<file path="config.mk">
export PLATFORM = ihp-sg13g2
export DESIGN_NAME = nn_layer_seq
export DESIGN_NICKNAME = d
export VERILOG_FILES = /design/src/rtl/nn_pkg.sv /design/src/rtl/nn_loop_cnt.sv /design/src/rtl/nn_layer_seq.sv
export SDC_FILE = /design/constraint.sdc
export NUM_CORES = 1
export LEC_CHECK = 0
export BUFFER_PORTS_ARGS = -buffer_cell sg13g2_buf_4
export CORE_ASPECT_RATIO = 0.8
export CORE_MARGIN = 20
export CORE_UTILIZATION = 49
export CTS_CLUSTER_SIZE = 4
export DETAILED_ROUTE_END_ITERATION = 12
export GPL_ROUTABILITY_DRIVEN = 0
export GPL_TIMING_DRIVEN = 0
export PLACE_DENSITY = 0.8
export RECOVER_POWER = 25
export SYNTH_ARGS = -nofsm -noshare
export SYNTH_HDL_FRONTEND = slang
export SYNTH_SLANG_ARGS = --single-unit
</file>
<file path="constraint.sdc">
create_clock -name clk -period 3.7 [get_ports clk]
set_clock_uncertainty 0.05 [all_clocks]
set_input_delay 0 -clock clk [delete_from_list [all_inputs] [get_ports clk]]
set_output_delay 0 -clock clk [all_outputs]
set_load 0.01 [all_outputs]
</file>
<file path="src/rtl/nn_pkg.sv">
// Shared definitions for the fully-connected layer sequencer: default widths
// and the controller state encoding.
package nn_pkg;

    localparam int NN_AW = 10;
    localparam int NN_CW = 8;

    typedef enum logic [2:0] {
        S_IDLE  = 3'd0,
        S_CLEAR = 3'd1,
        S_ISSUE = 3'd2,
        S_DRAIN = 3'd3,
        S_WRITE = 3'd4,
        S_DONE  = 3'd5
    } nn_state_e;

endpackage

</file>
<file path="src/rtl/nn_loop_cnt.sv">
// Loop index counter: synchronous load-to-zero, count enable, and a flag that
// is high while the count equals the supplied last index.
module nn_loop_cnt #(
    parameter int W = 8
) (
    input  logic         clk,
    input  logic         rst,
    input  logic         i_load,
    input  logic         i_en,
    input  logic [W-1:0] i_last,
    output logic [W-1:0] o_cnt,
    output logic         o_tc
);

    logic [W-1:0] r_cnt;

    always_ff @(posedge clk or posedge rst) begin
        if (rst) begin
            r_cnt <= '0;
        end else if (i_load) begin
            r_cnt <= '0;
        end else if (i_en) begin
            r_cnt <= r_cnt + W'(1);
        end
    end

    assign o_cnt = r_cnt;
    assign o_tc  = (r_cnt == i_last);

endmodule

</file>
<file path="src/rtl/nn_layer_seq.sv">
// Sequencer for one fully-connected layer: streams N weight/activation reads
// per output neuron into the MAC, then writes each of the M results back.
module nn_layer_seq
    import nn_pkg::*;
#(
    parameter int AW = NN_AW,
    parameter int CW = NN_CW
) (
    input  logic          clk,
    input  logic          rst,
    input  logic          start,
    input  logic [CW-1:0] cfg_n_in,
    input  logic [CW-1:0] cfg_n_out,
    input  logic [AW-1:0] cfg_w_base,
    input  logic [AW-1:0] cfg_x_base,
    input  logic          cfg_relu,
    output logic          mem_req,
    input  logic          mem_gnt,
    output logic [AW-1:0] w_addr,
    output logic [AW-1:0] x_addr,
    output logic          alu_clr,
    output logic          alu_acc_en,
    output logic          reg_wr_en,
    output logic [CW-1:0] reg_waddr,
    output logic          relu_en,
    output logic          busy,
    output logic          done,
    output nn_state_e     dbg_state
);

    nn_state_e     r_state;
    nn_state_e     w_next;
    logic [CW-1:0] r_n_in;
    logic [CW-1:0] r_n_out;
    logic [AW-1:0] r_x_base;
    logic [AW-1:0] r_w_ptr;
    logic          r_relu;
    logic          r_acc_en;

    logic          w_latch;
    logic          w_grant;
    logic          w_i_load;
    logic          w_i_en;
    logic          w_o_load;
    logic          w_o_en;
    logic [CW-1:0] w_i_cnt;
    logic [CW-1:0] w_o_cnt;
    logic          w_i_tc;
    logic          w_o_tc;
    logic          w_empty_cfg;

    assign w_empty_cfg = (cfg_n_in == '0) || (cfg_n_out == '0);

    nn_loop_cnt #(.W(CW)) u_i_cnt (
        .clk    (clk),
        .rst    (rst),
        .i_load (w_i_load),
        .i_en   (w_i_en),
        .i_last (r_n_in - CW'(1)),
        .o_cnt  (w_i_cnt),
        .o_tc   (w_i_tc)
    );

    nn_loop_cnt #(.W(CW)) u_o_cnt (
        .clk    (clk),
        .rst    (rst),
        .i_load (w_o_load),
        .i_en   (w_o_en),
        .i_last (r_n_out - CW'(1)),
        .o_cnt  (w_o_cnt),
        .o_tc   (w_o_tc)
    );

    always_ff @(posedge clk or posedge rst) begin
        if (rst) begin
            r_state  <= S_IDLE;
            r_n_in   <= '0;
            r_n_out  <= '0;
            r_x_base <= '0;
            r_w_ptr  <= '0;
            r_relu   <= 1'b0;
            r_acc_en <= 1'b0;
        end else begin
            r_state  <= w_next;
            r_acc_en <= w_grant;
            if (w_latch) begin
                r_n_in   <= cfg_n_in;
                r_n_out  <= cfg_n_out;
                r_x_base <= cfg_x_base;
                r_w_ptr  <= cfg_w_base;
                r_relu   <= cfg_relu;
            end else if (w_grant) begin
                // Weight pointer runs on across neurons, giving w_base + o*N + i.
                r_w_ptr <= r_w_ptr + AW'(1);
            end
        end
    end

    always_comb begin
        w_next   = r_state;
        w_latch  = 1'b0;
        w_grant  = 1'b0;
        w_i_load = 1'b0;
        w_i_en   = 1'b0;
        w_o_load = 1'b0;
        w_o_en   = 1'b0;
        case (r_state)
            S_IDLE: begin
                if (start) begin
                    w_latch  = 1'b1;
                    w_o_load = 1'b1;
                    w_next   = w_empty_cfg ? S_DONE : S_CLEAR;
                end
            end
            S_CLEAR: begin
                w_i_load = 1'b1;
                w_next   = S_ISSUE;
            end
            S_ISSUE: begin
                if (mem_gnt) begin
                    w_grant = 1'b1;
                    w_i_en  = 1'b1;
                    if (w_i_tc) w_next = S_DRAIN;
                end
            end
            S_DRAIN: w_next = S_WRITE;
            S_WRITE: begin
                if (w_o_tc) begin
                    w_next = S_DONE;
                end else begin
                    w_o_en = 1'b1;
                    w_next = S_CLEAR;
                end
            end
            S_DONE:  w_next = S_IDLE;
            default: w_next = S_IDLE;
        endcase
    end

    assign mem_req    = (r_state == S_ISSUE);
    assign w_addr     = r_w_ptr;
    assign x_addr     = r_x_base + AW'(w_i_cnt);
    assign alu_clr    = (r_state == S_CLEAR);
    assign alu_acc_en = r_acc_en;
    assign reg_wr_en  = (r_state == S_WRITE);
    assign reg_waddr  = w_o_cnt;
    assign relu_en    = r_relu;
    assign busy       = (r_state != S_IDLE);
    assign done       = (r_state == S_DONE);
    assign dbg_state  = r_state;

endmodule
</file>
# ---- Word level (Yosys, flattened, before mapping)
# Cells that the tools add are included.
dict set report totals {
  elab_cells 53
  regBits 57
}
dict set report op_classes {
  n_eq_ne 10
  muxes 19
  n_reduce_logical 9
  addsub 6
}
# operator count
set op_table {}
lappend op_table {{$mux 8} 4}
lappend op_table {{$mux 10} 2}
lappend op_table {{$add 8x1->8 const B} 2}
lappend op_table {{$eq 8x8->1} 2}
lappend op_table {{$logic_not 8->1} 2}
lappend op_table {{$sub 8x1->8 const B} 2}
lappend op_table {{$mux 3} 5}
lappend op_table {{$pmux 3 s5} 1}
lappend op_table {{$add 10x1->10 const B} 1}
lappend op_table {{$add 10x8->10} 1}
lappend op_table {{$mux 1} 7}
lappend op_table {{$eq 3x2->1 const B} 2}
lappend op_table {{$eq 3x3->1 const B} 2}
lappend op_table {{$reduce_bool 2->1} 3}
lappend op_table {{$ne 2x1->1 const B} 2}
lappend op_table {{$eq 3x1->1 const B} 1}
lappend op_table {{$logic_not 3->1} 1}
lappend op_table {{$reduce_and 3->1} 1}
lappend op_table {{$reduce_bool 3->1} 1}
lappend op_table {{$ne 2x2->1 const B} 1}
lappend op_table {{$logic_or 1x1->1} 1}

# ---- Longest topological paths before layout
# Gate-level depths: netlist of the first run.
dict set report logic_depth {
  depth_word 6
  depth_mapped 9
  depth_no_buf 7
}

# ---- Hierarchy
# From an unflattened synthesis of the first run, not the netlist that was laid out.
dict set report unflattened {
  hier_cells 332
  hier_area_um2 5871.3
}
# mod instances seq_area_each_um2 area_each_um2 cells_per_inst
set modules_own_cells {}
lappend modules_own_cells {nn_layer_seq 1 2008.5 4216.6 236}
lappend modules_own_cells {nn_loop_cnt 2 391.9 827.4 48}

# ---- Worst setup path after synthesis of the first run
# OpenSTA, ideal clock, no wires.
dict set report synth_path {
  kind {reg-to-reg}
  startpoint {reg r_n_out[1]}
  endpoint {reg u_o_cnt.r_cnt[3] (netlist: u_o_cnt.o_cnt[3])}
  t_arrival_ns 1.277
  path_slack_ns 2.248
  setup_ns 0.125
  synth_period_minus_slack_ns 1.452
  stages_incl_launch_ff 9
  t_required_ns 3.525
  path_cell_list {dfrbpq_1 -> or4_1 -> xor2_1 -> nand3b_1 -> a221oi_1 -> a21o_1 -> buf_8 -> o21ai_1 -> a21oi_2}
}
dict set report synth_via {
  elab_chain_len 5
}
# item line_no
set synth_rtl {}
lappend synth_rtl {{start: declaration} nn_layer_seq.sv:34} ;# logic [CW-1:0] r_n_out;
lappend synth_rtl {{start signal: assignment} nn_layer_seq.sv:88} ;# r_n_out <= cfg_n_out;
lappend synth_rtl {{$sub 8x1->8} nn_layer_seq.sv:69} ;# .i_last (r_n_out - CW'(1)),
lappend synth_rtl {{$eq 8x8->1} nn_loop_cnt.sv:28} ;# assign o_tc = (r_cnt == i_last);
lappend synth_rtl {{$mux 1} nn_layer_seq.sv:128} ;# if (w_o_tc) begin
lappend synth_rtl {{$mux 1} nn_layer_seq.sv:107} ;# case (r_state)
lappend synth_rtl {{$reduce_bool 2->1 (no source line)} -}
lappend synth_rtl {{end signal: assignment} nn_loop_cnt.sv:23} ;# r_cnt <= r_cnt + W'(1);
lappend synth_rtl {{end: declaration} nn_loop_cnt.sv:15} ;# logic [W-1:0] r_cnt;
# No other way between the ends.
# A chain may end at the register's enable or synchronous reset.

# ---- Worst setup path in the final report of the first run
dict set report layout_path {
  startpoint {reg u_i_cnt.r_cnt[1] (netlist: u_i_cnt.o_cnt[1])}
  endpoint {out x_addr[9]}
}
dict set report layout_via {
  elab_chain_len 1
}
# item line_no
set layout_rtl {}
lappend layout_rtl {{start: declaration} nn_loop_cnt.sv:15}
lappend layout_rtl {{start signal: assignment} nn_loop_cnt.sv:23}
lappend layout_rtl {{$add 10x8->10} nn_layer_seq.sv:142} ;# assign x_addr = r_x_base + AW'(w_i_cnt);
lappend layout_rtl {{end: declaration} nn_layer_seq.sv:20} ;# output logic [AW-1:0] x_addr,
# No other way between the ends.

==> results of run 1 <==
## final timing paths
check | from | end | slack [ns] | cells after the start
max | u_i_cnt.o_cnt[1] | x_addr[9] | 1.80 | 8
min | start | dbg_state[2] | 0.03 | 5
max reg2reg | dbg_state[2] | w_addr[9] | 1.87 | 9
min reg2reg | r_x_base[0] | r_x_base[0] | 0.29 | 1
max in group asynchronous | rst | w_addr[5] | 2.76 | 6
min in group asynchronous | rst | w_addr[2] | 0.28 | 4
## power by group through the flow
| stage | clock [mW] | sequential [mW] | combinational (mW) |
|---|---|---|---|
| after CTS | 0.519 | 1.31 | 0.993 |
| after global routing | 0.544 | 1.33 | 1.07 |
| after floorplan | 0 | 1.29 | 0.574 |
| after global placement | 0 | 1.31 | 0.906 |
| final | 0.514 | 1.31 | 0.986 |
| after detailed placement | 0 | 1.31 | 0.952 |
## through the flow
stage	std cells	power (mW)	setup slack, ns
after floorplan	347	1.86	2.25
after global placement	425	2.21	2.01
after detailed placement	444	2.26	1.90
after CTS	507	2.82	1.79
after global routing	507	2.95	1.64
final	507	2.81	1.80
## logic make-up after synthesis
logic type | count (synthesis) | synth area share [%]
buffers and inverters | 31 | 4.29
and+or+nand+nor | 122 | 18.8
AOI/OAI and AO/OA | 62 | 10.2
xor gates and xnor gates | 49 | 11.9
DFF | 57 | 46.8
muxes | 26 | 7.91
## cells in the final DEF, fill, tap and decap left out, types with 4 or more instances in the layout
master	count
a21o_1	5
a21oi_1	19
and2_1	11
and3_1	4
buf_1	32
buf_4	79
buf_8	19
dfrbpq_1	57
dlygate4sd3_1	39
inv_1	21
mux2_1	26
nand2_1	27
nand2b_1	7
nand3_1	9
nor2_1	22
nor3_1	10
nor4_1	7
o21ai_1	31
or2_1	4
xnor2_1	30
xor2_1	19
## metal layers
metal,wire length (µm),global-route usage (%),vias to the layer above
Metal1,-,-,1545
Metal2,7090,20.4,1342
Metal3,5500,12.1,86
Metal4,512,0.139,2
Metal5,22,0,-
## critical path: cells and delay by family, from the launching register on
| family | cells | cell delay (ns) |
|---|---|---|
| DFF | 1 | 0.24 |
| buffers and inverters | 1 | 0.12 |
| xor gates and xnor gates | 1 | 0.12 |
| and+or+nand+nor | 2 | 0.26 |
| AOI/OAI and AO/OA | 4 | 0.80 |
## registers in the layout (all words and copies together), names as in the netlist
register / count
r_x_base: 10
w_addr: 10
r_n_in: 8
r_n_out: 8
u_i_cnt.o_cnt: 8
u_o_cnt.o_cnt: 8
dbg_state: 3
alu_acc_en: 1
relu_en: 1
## cell type report
type | instances | share of cell area, %
multi-input cells | 259 | 35.1
plain buffers | 17 | 2.16
inverters | 14 | 0.918
flip-flops and latches | 57 | 33.6
clock buffers | 17 | 4.72
repair buffers | 136 | 23.0
clock inverters | 7 | 0.459
## synthesized netlist by cell type
cell type	count	area, µm²
or2_2	1	10.9
xor2_1	19	276
a21o_1	5	63.5
nor2b_1	3	27.2
a21oi_1	19	172
a21oi_2	1	14.5
nor3_1	10	90.7
or4_1	3	43.5
a221oi_1	3	43.5
a22oi_1	3	32.5
mux2_1	26	472
or3_1	3	38.1
or3_2	3	43.5
o21ai_1	31	281
nor3_2	2	32.7
or2_1	4	36.3
nor2_1	22	160
nor4_1	7	76.2
buf_1	13	94.3
and4_1	1	14.5
nand2b_1	7	63.5
nor2_2	1	10.9
and2_1	11	99.8
nand3_1	9	81.6
nand2_1	27	196
buf_8	3	70.8
buf_4	1	14.5
dfrbpq_1	57	2790
xnor2_1	30	435
inv_1	14	76.2
and3_1	4	50.8
nand3b_1	2	25.4
nand4_1	2	21.8
==> results.ini, run 1 <==
[outcome]
status=complete, but fails checks
violations=max-fanout violations

[floorplan]
start_util_pct=51.3
rows=25
dieArea_um2=22600
core_region_area_um2=11600
die_h_um=139
tap_cells=0
dieWidth_um=163
ios=79

[worst_setup_path]
cp_cell_sequence=or2_1 -> a221oi_1 -> a21oi_1 -> a21oi_1 -> nor4_1 -> o21ai_1 -> xnor2_1 -> buf_4
slowest_delay_ns=0.30
worst_setup_path_end_kind=primary output
crit_path_top_delay_cell=a221oi_1
required_ns=3.65
cp.arrival_ns=1.85
cp_max_fo=7
crit_top_cell=a21oi_1
worst_setup_path_start_kind=flip-flop
crit_type=reg -> out

[clock_network]
ctsHoldBuffers=39
cts_max_level=4
cts.sinks=57
cts_buffer_depth=2
clkTransAtPathRegs_ns=0.03
root_buffer=buf_4
cts_resized=0
cts_setup_buffers=0
cts_tree=done
numCtsBuffers=17
worstSkewPairLatency_ns=0.32

[power_and_ir_drop]
switchingPower_uw=760
pwr-share-seq_pct=46.6
pwr_density_cell_nw_per_um2=338
p_int_mw=2.05
switching_share_pct=27.0
leakagePower_nw=284
power.clock.fraction_pct=18.3
power_frac_comb_pct=35.1
vdd_drop_max_v=0.00463

[sta]
fin_crit_sh_pct=51.4
fin_tns_setup_ns=0
setup_viol=0
slew_viol_final=0
drv_fanout=1
period_minus_slack_ns=1.90
final_hold_viol_count=0
relSlewSlack_pct=86.9
whs_ns=0.0323
rsz0062_at_grt=false
worst_pin_slew_ns=0.328
max_freq_ghz=0.526

[global_routing]
grt.overflow.total=0
grt_pass1_wl_mm=20.3
antenna_found_initial=0
grt_pass1_vias=3055
track_usage_pct=7.94
grt_start_max_net_pins=17

[drt]
route.vias.total=2975
routed_via_density=5.87
dr.pass1.iters=4
ant_nets=0
drc=0
drtIter0Drc=178
wl_per_cell_um=25.9
wl_mm=13.1

[layout]
area_growth_pct=39.2
layout.nets=543
final_core_util_pct=71.5
design_area_um2=8300
n_antenna_cell=0
fill_cells=504
regArea_um2=2790
multiInputGateArea_um2=2910
drive_gt1_share_pct=20.9

[synth]
synth_nets=388
syn-cell-area_um2=5960
syn_area_per_cell_um2=17.2
yosys_warnings=1
ys_seq_area_share_pct=46.8
synth_cells=347
ys_ff_latch=57
synth.distinct_cells=33

[placed_design]
hpwl_mm=9.86
place_area_um2=7230
port_buffers=78

[job]
max_cap_viol_count=0

[worst_hold_path]
hp-class=in -> reg

(Power assumes the default switching activity.)
==> run 2: changes to the inputs <==
==> constraint.sdc (replaced) <==
create_clock -name clk -period 1.9 [get_ports clk]
set_clock_uncertainty 0.05 [all_clocks]
set_input_delay 0 -clock clk [delete_from_list [all_inputs] [get_ports clk]]
set_output_delay 0 -clock clk [all_outputs]
set_load 0.01 [all_outputs]
==> run 2 against run 1 <==
Against the previous run: the flow still finishes with violations (max-fanout violations); via count fell by 0.77%; clock power rose by 95%; hold slack got worse by 0.0093 ns; combinational power rose by 97%; core utilization rose by 0.37 points; setup slack got worse by 1.6 ns; clock-buffer cell count did not move; non-clock buffer count rose by 3.
==> results.ini, run 2 (synthesized netlist as in run 1, its figures left out) <==
[worst_setup_path]
required_ns=2.05  ; was 3.65 ns
cp_max_fo=8  ; was 7
cp.arrival_ns=1.88  ; was 1.85 ns
worst_setup_path_start_kind=flip-flop  ; unchanged
worst_setup_path_end_kind=flip-flop  ; was primary output
slowest_delay_ns=0.25  ; was 0.30 ns
crit_type=reg -> reg  ; was reg -> out
crit_path_top_delay_cell=dfrbpq_1  ; was a221oi_1
cp_cell_sequence=nor2_2 -> and2_1 -> buf_8 -> buf_1 -> nand4_1 -> buf_2 -> nor3_2 -> nand3_1 -> xor2_1 -> o21ai_1  ; was or2_1 -> a221oi_1 -> a21oi_1 -> a21oi_1 -> nor4_1 -> o21ai_1 -> xnor2_1 -> buf_4

[outcome]
status=complete, but fails checks  ; unchanged
violations=max-fanout violations  ; unchanged

[sta]
fin_tns_setup_ns=0  ; unchanged
period_minus_slack_ns=1.73
setup_viol=0  ; unchanged
max_freq_ghz=0.576
drv_fanout=1  ; unchanged
finalWorstSetupSlack_ns=0.165  ; was 1.80 ns
fin_crit_sh_pct=91.3
slew_viol_final=0  ; unchanged
whs_ns=0.0229  ; was 0.0323 ns
relSlewSlack_pct=86.9  ; about the same
rsz0062_at_grt=false  ; unchanged
final_hold_viol_count=0  ; unchanged
worst_pin_slew_ns=0.327  ; was 0.328 ns

[power_and_ir_drop]
power_frac_comb_pct=35.3  ; was 35.1%
switching_share_pct=27.2  ; was 27.0%
p_int_mw=4.00  ; was 2.05 mW
vdd_drop_max_v=0.0112  ; was 0.00463 V
leakagePower_nw=281  ; was 284 nW
pwr-share-seq_pct=46.5  ; was 46.6%
power.clock.fraction_pct=18.2  ; was 18.3%
switchingPower_mw=1.49  ; was 760 µW
pwr_density_cell_nw_per_um2=658  ; was 338 nW/µm²
total_power_mw=5.49  ; was 2.81 mW

[layout]
fill_cells=504  ; unchanged
multiInputGateArea_um2=2930  ; was 2910 µm²
drive_gt1_share_pct=21.8  ; was 20.9%
n_antenna_cell=0  ; unchanged
finalNonFillerCells=510  ; was 507
regArea_um2=2790  ; unchanged
layout.nets=546  ; was 543
final_cell_mix=79 x buf_4, 57 x dfrbpq_1, 39 x dlygate4sd3_1  ; unchanged
area_growth_pct=39.9  ; was 39.2%
layout.cells.most_common=buf_4  ; unchanged
final_core_util_pct=71.8  ; was 71.5%
design_area_um2=8340  ; was 8300 µm²

[drt]
wl_mm=13.2  ; was 13.1 mm
dr.pass1.iters=4  ; unchanged
route.vias.total=2952  ; was 2975
wl_per_cell_um=25.8  ; was 25.9 µm
routed_via_density=5.79  ; was 5.87
drtIter0Drc=187  ; was 178
ant_nets=0  ; unchanged
drc=0  ; unchanged

[clock_network]
cts.sinks=57  ; unchanged
cts_buffer_depth=2  ; unchanged
numCtsBuffers=17  ; unchanged
cts_tree=done  ; unchanged
clkTransAtPathRegs_ns=0.03  ; about the same
worstSkewPairLatency_ns=0.32  ; about the same
cts_max_level=4  ; unchanged
root_buffer=buf_4  ; unchanged

[job]
max_cap_viol_count=0  ; unchanged

[global_routing]
grt_start_max_net_pins=17  ; unchanged
grt_pass1_vias=3057  ; was 3055
grt.overflow.total=0  ; unchanged
track_usage_pct=7.94  ; unchanged
antenna_found_initial=0  ; unchanged
grt_pass1_wl_mm=20.3  ; about the same

[floorplan]
core_region_area_um2=11600  ; unchanged
rows=25  ; unchanged
start_util_pct=51.3  ; unchanged
die_h_um=139  ; unchanged
dieArea_um2=22600  ; unchanged
tap_cells=0  ; unchanged
dieWidth_um=163  ; unchanged
ios=79  ; unchanged

[placed_design]
hpwl_mm=9.86  ; unchanged
port_buffers=78  ; unchanged
dp_slack_ns=0.0984  ; was 1.90 ns
post-place-cells=444  ; unchanged
place_area_um2=7230  ; unchanged

[worst_hold_path]
hp-class=in -> reg  ; unchanged

## run 2: cell types whose count changed in the layout (fill, tap and decap cells not counted)
cell and delta:
a21oi_2 +1, nor4_1 -1, buf_2 +3, nor4_2 +1, a21oi_1 -1
## run 2: layout make-up
type / count / share of cell area [%]
multi-input combinational: 259 / 35.1
sequential: 57 / 33.5
timing repair buffer: 139 / 23.2
clock buffer: 17 / 4.70
buffer: 17 / 2.15
inverter: 14 / 0.913
clock inverter: 7 / 0.457
## run 2: metal layers
metal	wire [µm]	GRT usage [%]	up-vias
Metal2	7170	20.4	1336
Metal1	-	-	1551
Metal4	467	0.139	2
Metal5	11	0	-
Metal3	5530	12.1	63
## run 2: power groups by stage
stage	Combinational [mW]	Clock, mW	Sequential (mW)
2_1_floorplan	1.12	0	2.51
3_3_place_gp	1.76	0	2.55
3_5_place_dp	1.85	0	2.56
4_1_cts	1.94	1.01	2.54
5_1_grt	2.11	1.06	2.59
6_report	1.94	1.00	2.55
## run 2: critical path, delay by kind of cell, from the launching register on
kind / cells / cell delay, ns
compound gates: 1 / 0.08
xor+xnor: 1 / 0.12
simple gates: 5 / 0.73
buf+inv: 3 / 0.38
flops: 1 / 0.25
## run 2: path summary, 6_finish.rpt
check / to / slack (ns) / cells after the start / startpoint
max reg2reg: w_addr[9] / 0.17 / 10 / dbg_state[2]
min in group asynchronous: w_addr[2] / 0.28 / 4 / rst
min reg2reg: r_x_base[0] / 0.29 / 1 / r_x_base[0]
max in group asynchronous: w_addr[5] / 0.95 / 6 / rst
max: w_addr[9] / 0.17 / 10 / dbg_state[2]
min: dbg_state[2] / 0.02 / 5 / start
## run 2: timing repair
item                                   in CTS  in global routing
pin swaps                                   1                  1
endpoints found under the hold margin      38                  0
gates resized for setup                     0                  3
hold buffers                               39                  0
setup endpoints to repair                   1                  8
setup buffers                               1                  2
==> run 3: changes to the inputs <==
--- a/config.mk
+++ b/config.mk
@@ -6,6 +6,7 @@
 export NUM_CORES = 1
 export LEC_CHECK = 0
 export BUFFER_PORTS_ARGS = -buffer_cell sg13g2_buf_4
+export CAP_MARGIN = 20
 export CORE_ASPECT_RATIO = 0.8
 export CORE_MARGIN = 20
 export CORE_UTILIZATION = 49
==> constraint.sdc (replaced) <==
create_clock -name clk -period 1.9 [get_ports clk]
set_clock_uncertainty 0.05 [all_clocks]
set_input_delay 0 -clock clk [delete_from_list [all_inputs] [get_ports clk]]
set_output_delay 0 -clock clk [all_outputs]
set_load 0.005 [all_outputs]
==> run 3 against run 2 <==
Against the previous run: the run still ends with max-fanout violations unresolved; flip-flop and latch count unchanged; core utilization is the same; die area unchanged; critical path type unchanged; largest power group unchanged.
==> results.ini, run 3 (synthesized netlist as in run 1, its figures left out) <==
[outcome]
status=complete, but fails checks  ; unchanged
violations=max-fanout violations  ; unchanged

[drt]
wl_mm=13.2  ; about the same
route.vias.total=2980  ; was 2952
routed_via_density=5.84  ; was 5.79
dr.pass1.iters=4  ; unchanged
wl_per_cell_um=25.8  ; about the same
ant_nets=0  ; unchanged
drtIter0Drc=182  ; was 187
drc=0  ; unchanged

[floorplan]
tap_cells=0  ; unchanged
ios=79  ; unchanged
die_h_um=139  ; unchanged
core_region_area_um2=11600  ; unchanged
rows=25  ; unchanged
dieWidth_um=163  ; unchanged
dieArea_um2=22600  ; unchanged
start_util_pct=51.3  ; unchanged

[power_and_ir_drop]
power_frac_comb_pct=34.5  ; was 35.3%
pwr_density_cell_nw_per_um2=650  ; was 658 nW/µm²
vdd_drop_max_v=0.0112  ; about the same
p_int_mw=4.00  ; about the same
leakagePower_nw=281  ; about the same
switching_share_pct=26.3  ; was 27.2%
pwr-share-seq_pct=47.0  ; was 46.5%
power.clock.fraction_pct=18.5  ; was 18.2%
switchingPower_mw=1.43  ; was 1.49 mW

[layout]
layout.cells.most_common=buf_4  ; unchanged
area_growth_pct=39.9  ; unchanged
regArea_um2=2790  ; unchanged
n_antenna_cell=0  ; unchanged
drive_gt1_share_pct=21.8  ; unchanged
multiInputGateArea_um2=2930  ; unchanged
layout.nets=546  ; unchanged
final_cell_mix=79 x buf_4, 57 x dfrbpq_1, 39 x dlygate4sd3_1  ; unchanged
fill_cells=504  ; unchanged

[clock_network]
cts_max_level=4  ; unchanged
numCtsBuffers=17  ; unchanged
worstSkewPairLatency_ns=0.32  ; about the same
cts.sinks=57  ; unchanged
root_buffer=buf_4  ; unchanged
clkTransAtPathRegs_ns=0.03  ; about the same
cts_tree=done  ; unchanged
cts_buffer_depth=2  ; unchanged

[worst_setup_path]
cp_cell_sequence=nor2_2 -> and2_1 -> buf_8 -> buf_1 -> nand4_1 -> buf_2 -> nor3_2 -> nand3_1 -> xor2_1 -> o21ai_1  ; unchanged
worst_setup_path_start_kind=flip-flop  ; unchanged
cp_max_fo=8  ; unchanged
worstReg2RegStart=dbg_state[2]  ; unchanged
crit_path_top_delay_cell=dfrbpq_1  ; unchanged
crit_type=reg -> reg  ; unchanged
slowest_delay_ns=0.25  ; about the same
crit_path_start=dbg_state[2]  ; unchanged
required_ns=2.04  ; was 2.05 ns
critPathBufInv=3  ; unchanged
cp.arrival_ns=1.88  ; about the same
worst_setup_path_end_kind=flip-flop  ; unchanged
crit_family=simple AND/OR/NAND/NOR gates  ; unchanged

[sta]
finalWorstSetupSlack_ns=0.168  ; was 0.165 ns
max_freq_ghz=0.577  ; was 0.576 GHz
rsz0062_at_grt=false  ; unchanged
worst_pin_slew_ns=0.327  ; about the same
slew_viol_final=0  ; unchanged
fin_tns_setup_ns=0  ; unchanged
relSlewSlack_pct=87.0  ; was 86.9%
period_minus_slack_ns=1.73  ; about the same
drv_fanout=1  ; unchanged
setup_viol=0  ; unchanged
fin_crit_sh_pct=91.2  ; was 91.3%
final_hold_viol_count=0  ; unchanged

[worst_hold_path]
hp-class=in -> reg  ; unchanged
hold_start=start  ; unchanged

[global_routing]
grt_pass1_vias=3055  ; was 3057
antenna_found_initial=0  ; unchanged
grt_start_max_net_pins=17  ; unchanged
grt_util_metal2_pct=20.4  ; unchanged
gr-max-usage-layer=Metal2  ; unchanged
track_usage_pct=7.94  ; unchanged
grt_pass1_wl_mm=20.3  ; about the same
use_metal3_pct=12.1  ; unchanged
use_metal4_pct=0.139  ; unchanged
grt.overflow.total=0  ; unchanged

[job]
max_cap_viol_count=0  ; unchanged

[placed_design]
dp_slack_ns=0.0984  ; unchanged
port_buffers=78  ; unchanged
hpwl_mm=9.86  ; unchanged

[run 3: cell counts in the layout (fill, tap and decap cells not counted)]
No cell type changed its count.
[run 3: final cells by class]
| cell class | instances | share of cell area, % |
|---|---|---|
| Buffer | 17 | 2.15 |
| Clock buffer | 17 | 4.70 |
| Clock inverter | 7 | 0.457 |
| Inverter | 14 | 0.913 |
| Multi-Input combinational cell | 259 | 35.1 |
| Sequential cell | 57 | 33.5 |
| Timing Repair Buffer | 139 | 23.2 |
[run 3: per-layer routing]
metal / share of wire [%] / up-vias / routed length (µm)
Metal1: - / 1552 / -
Metal3: 42 / 78 / 5530
Metal5: 0.084 / - / 11
Metal2: 54 / 1348 / 7090
Metal4: 4.0 / 2 / 530
[run 3: power groups by stage]
stage	sequential, mW	clock [mW]	combinational, mW
2_1_floorplan	2.48	0	1.08
3_3_place_gp	2.55	0	1.70
3_5_place_dp	2.56	0	1.79
4_1_cts	2.54	1.01	1.87
5_1_grt	2.59	1.06	2.04
6_report	2.55	1.00	1.87
[run 3: worst register-to-register path, delay by kind of cell (launching register included)]
family / cells / stage delay, ns
DFF: 1 / 0.25
buffers and inverters: 3 / 0.38
and+or+nand+nor: 5 / 0.72
xor gates and xnor gates: 1 / 0.12
AOI/OAI and AO/OA: 1 / 0.08
[run 3: worst paths after layout]
path	depth (start not counted)	end	slack [ns]
setup / recovery	10	w_addr[9]	0.17
hold / removal	5	dbg_state[2]	0.03
setup reg to reg	10	w_addr[9]	0.17
hold reg to reg	1	r_x_base[0]	0.29
max in group asynchronous	6	w_addr[5]	0.95
min in group asynchronous	4	w_addr[2]	0.29
[run 3: per-stage QoR]
step           instances  hold slack (ns)  utilization, %  area, µm²  power (mW)
2_1_floorplan        347           0.0456               -       5960        3.56
3_3_place_gp         425            0.109            61.1       7090        4.25
3_5_place_dp         444            0.111            62.3       7230        4.35
4_1_cts              507           0.0160            71.5       8300        5.43
5_1_grt              510           0.0443            71.8       8340        5.70
6_report             510           0.0268            71.8       8340        5.43
[run 3: repair_timing]
action	in CTS	in global routing
hold buffers	39	0
setup buffers	0	3
hold endpoints to repair	38	0
gates resized for setup	0	3
pin swaps	1	2
setup endpoints to repair	1	9
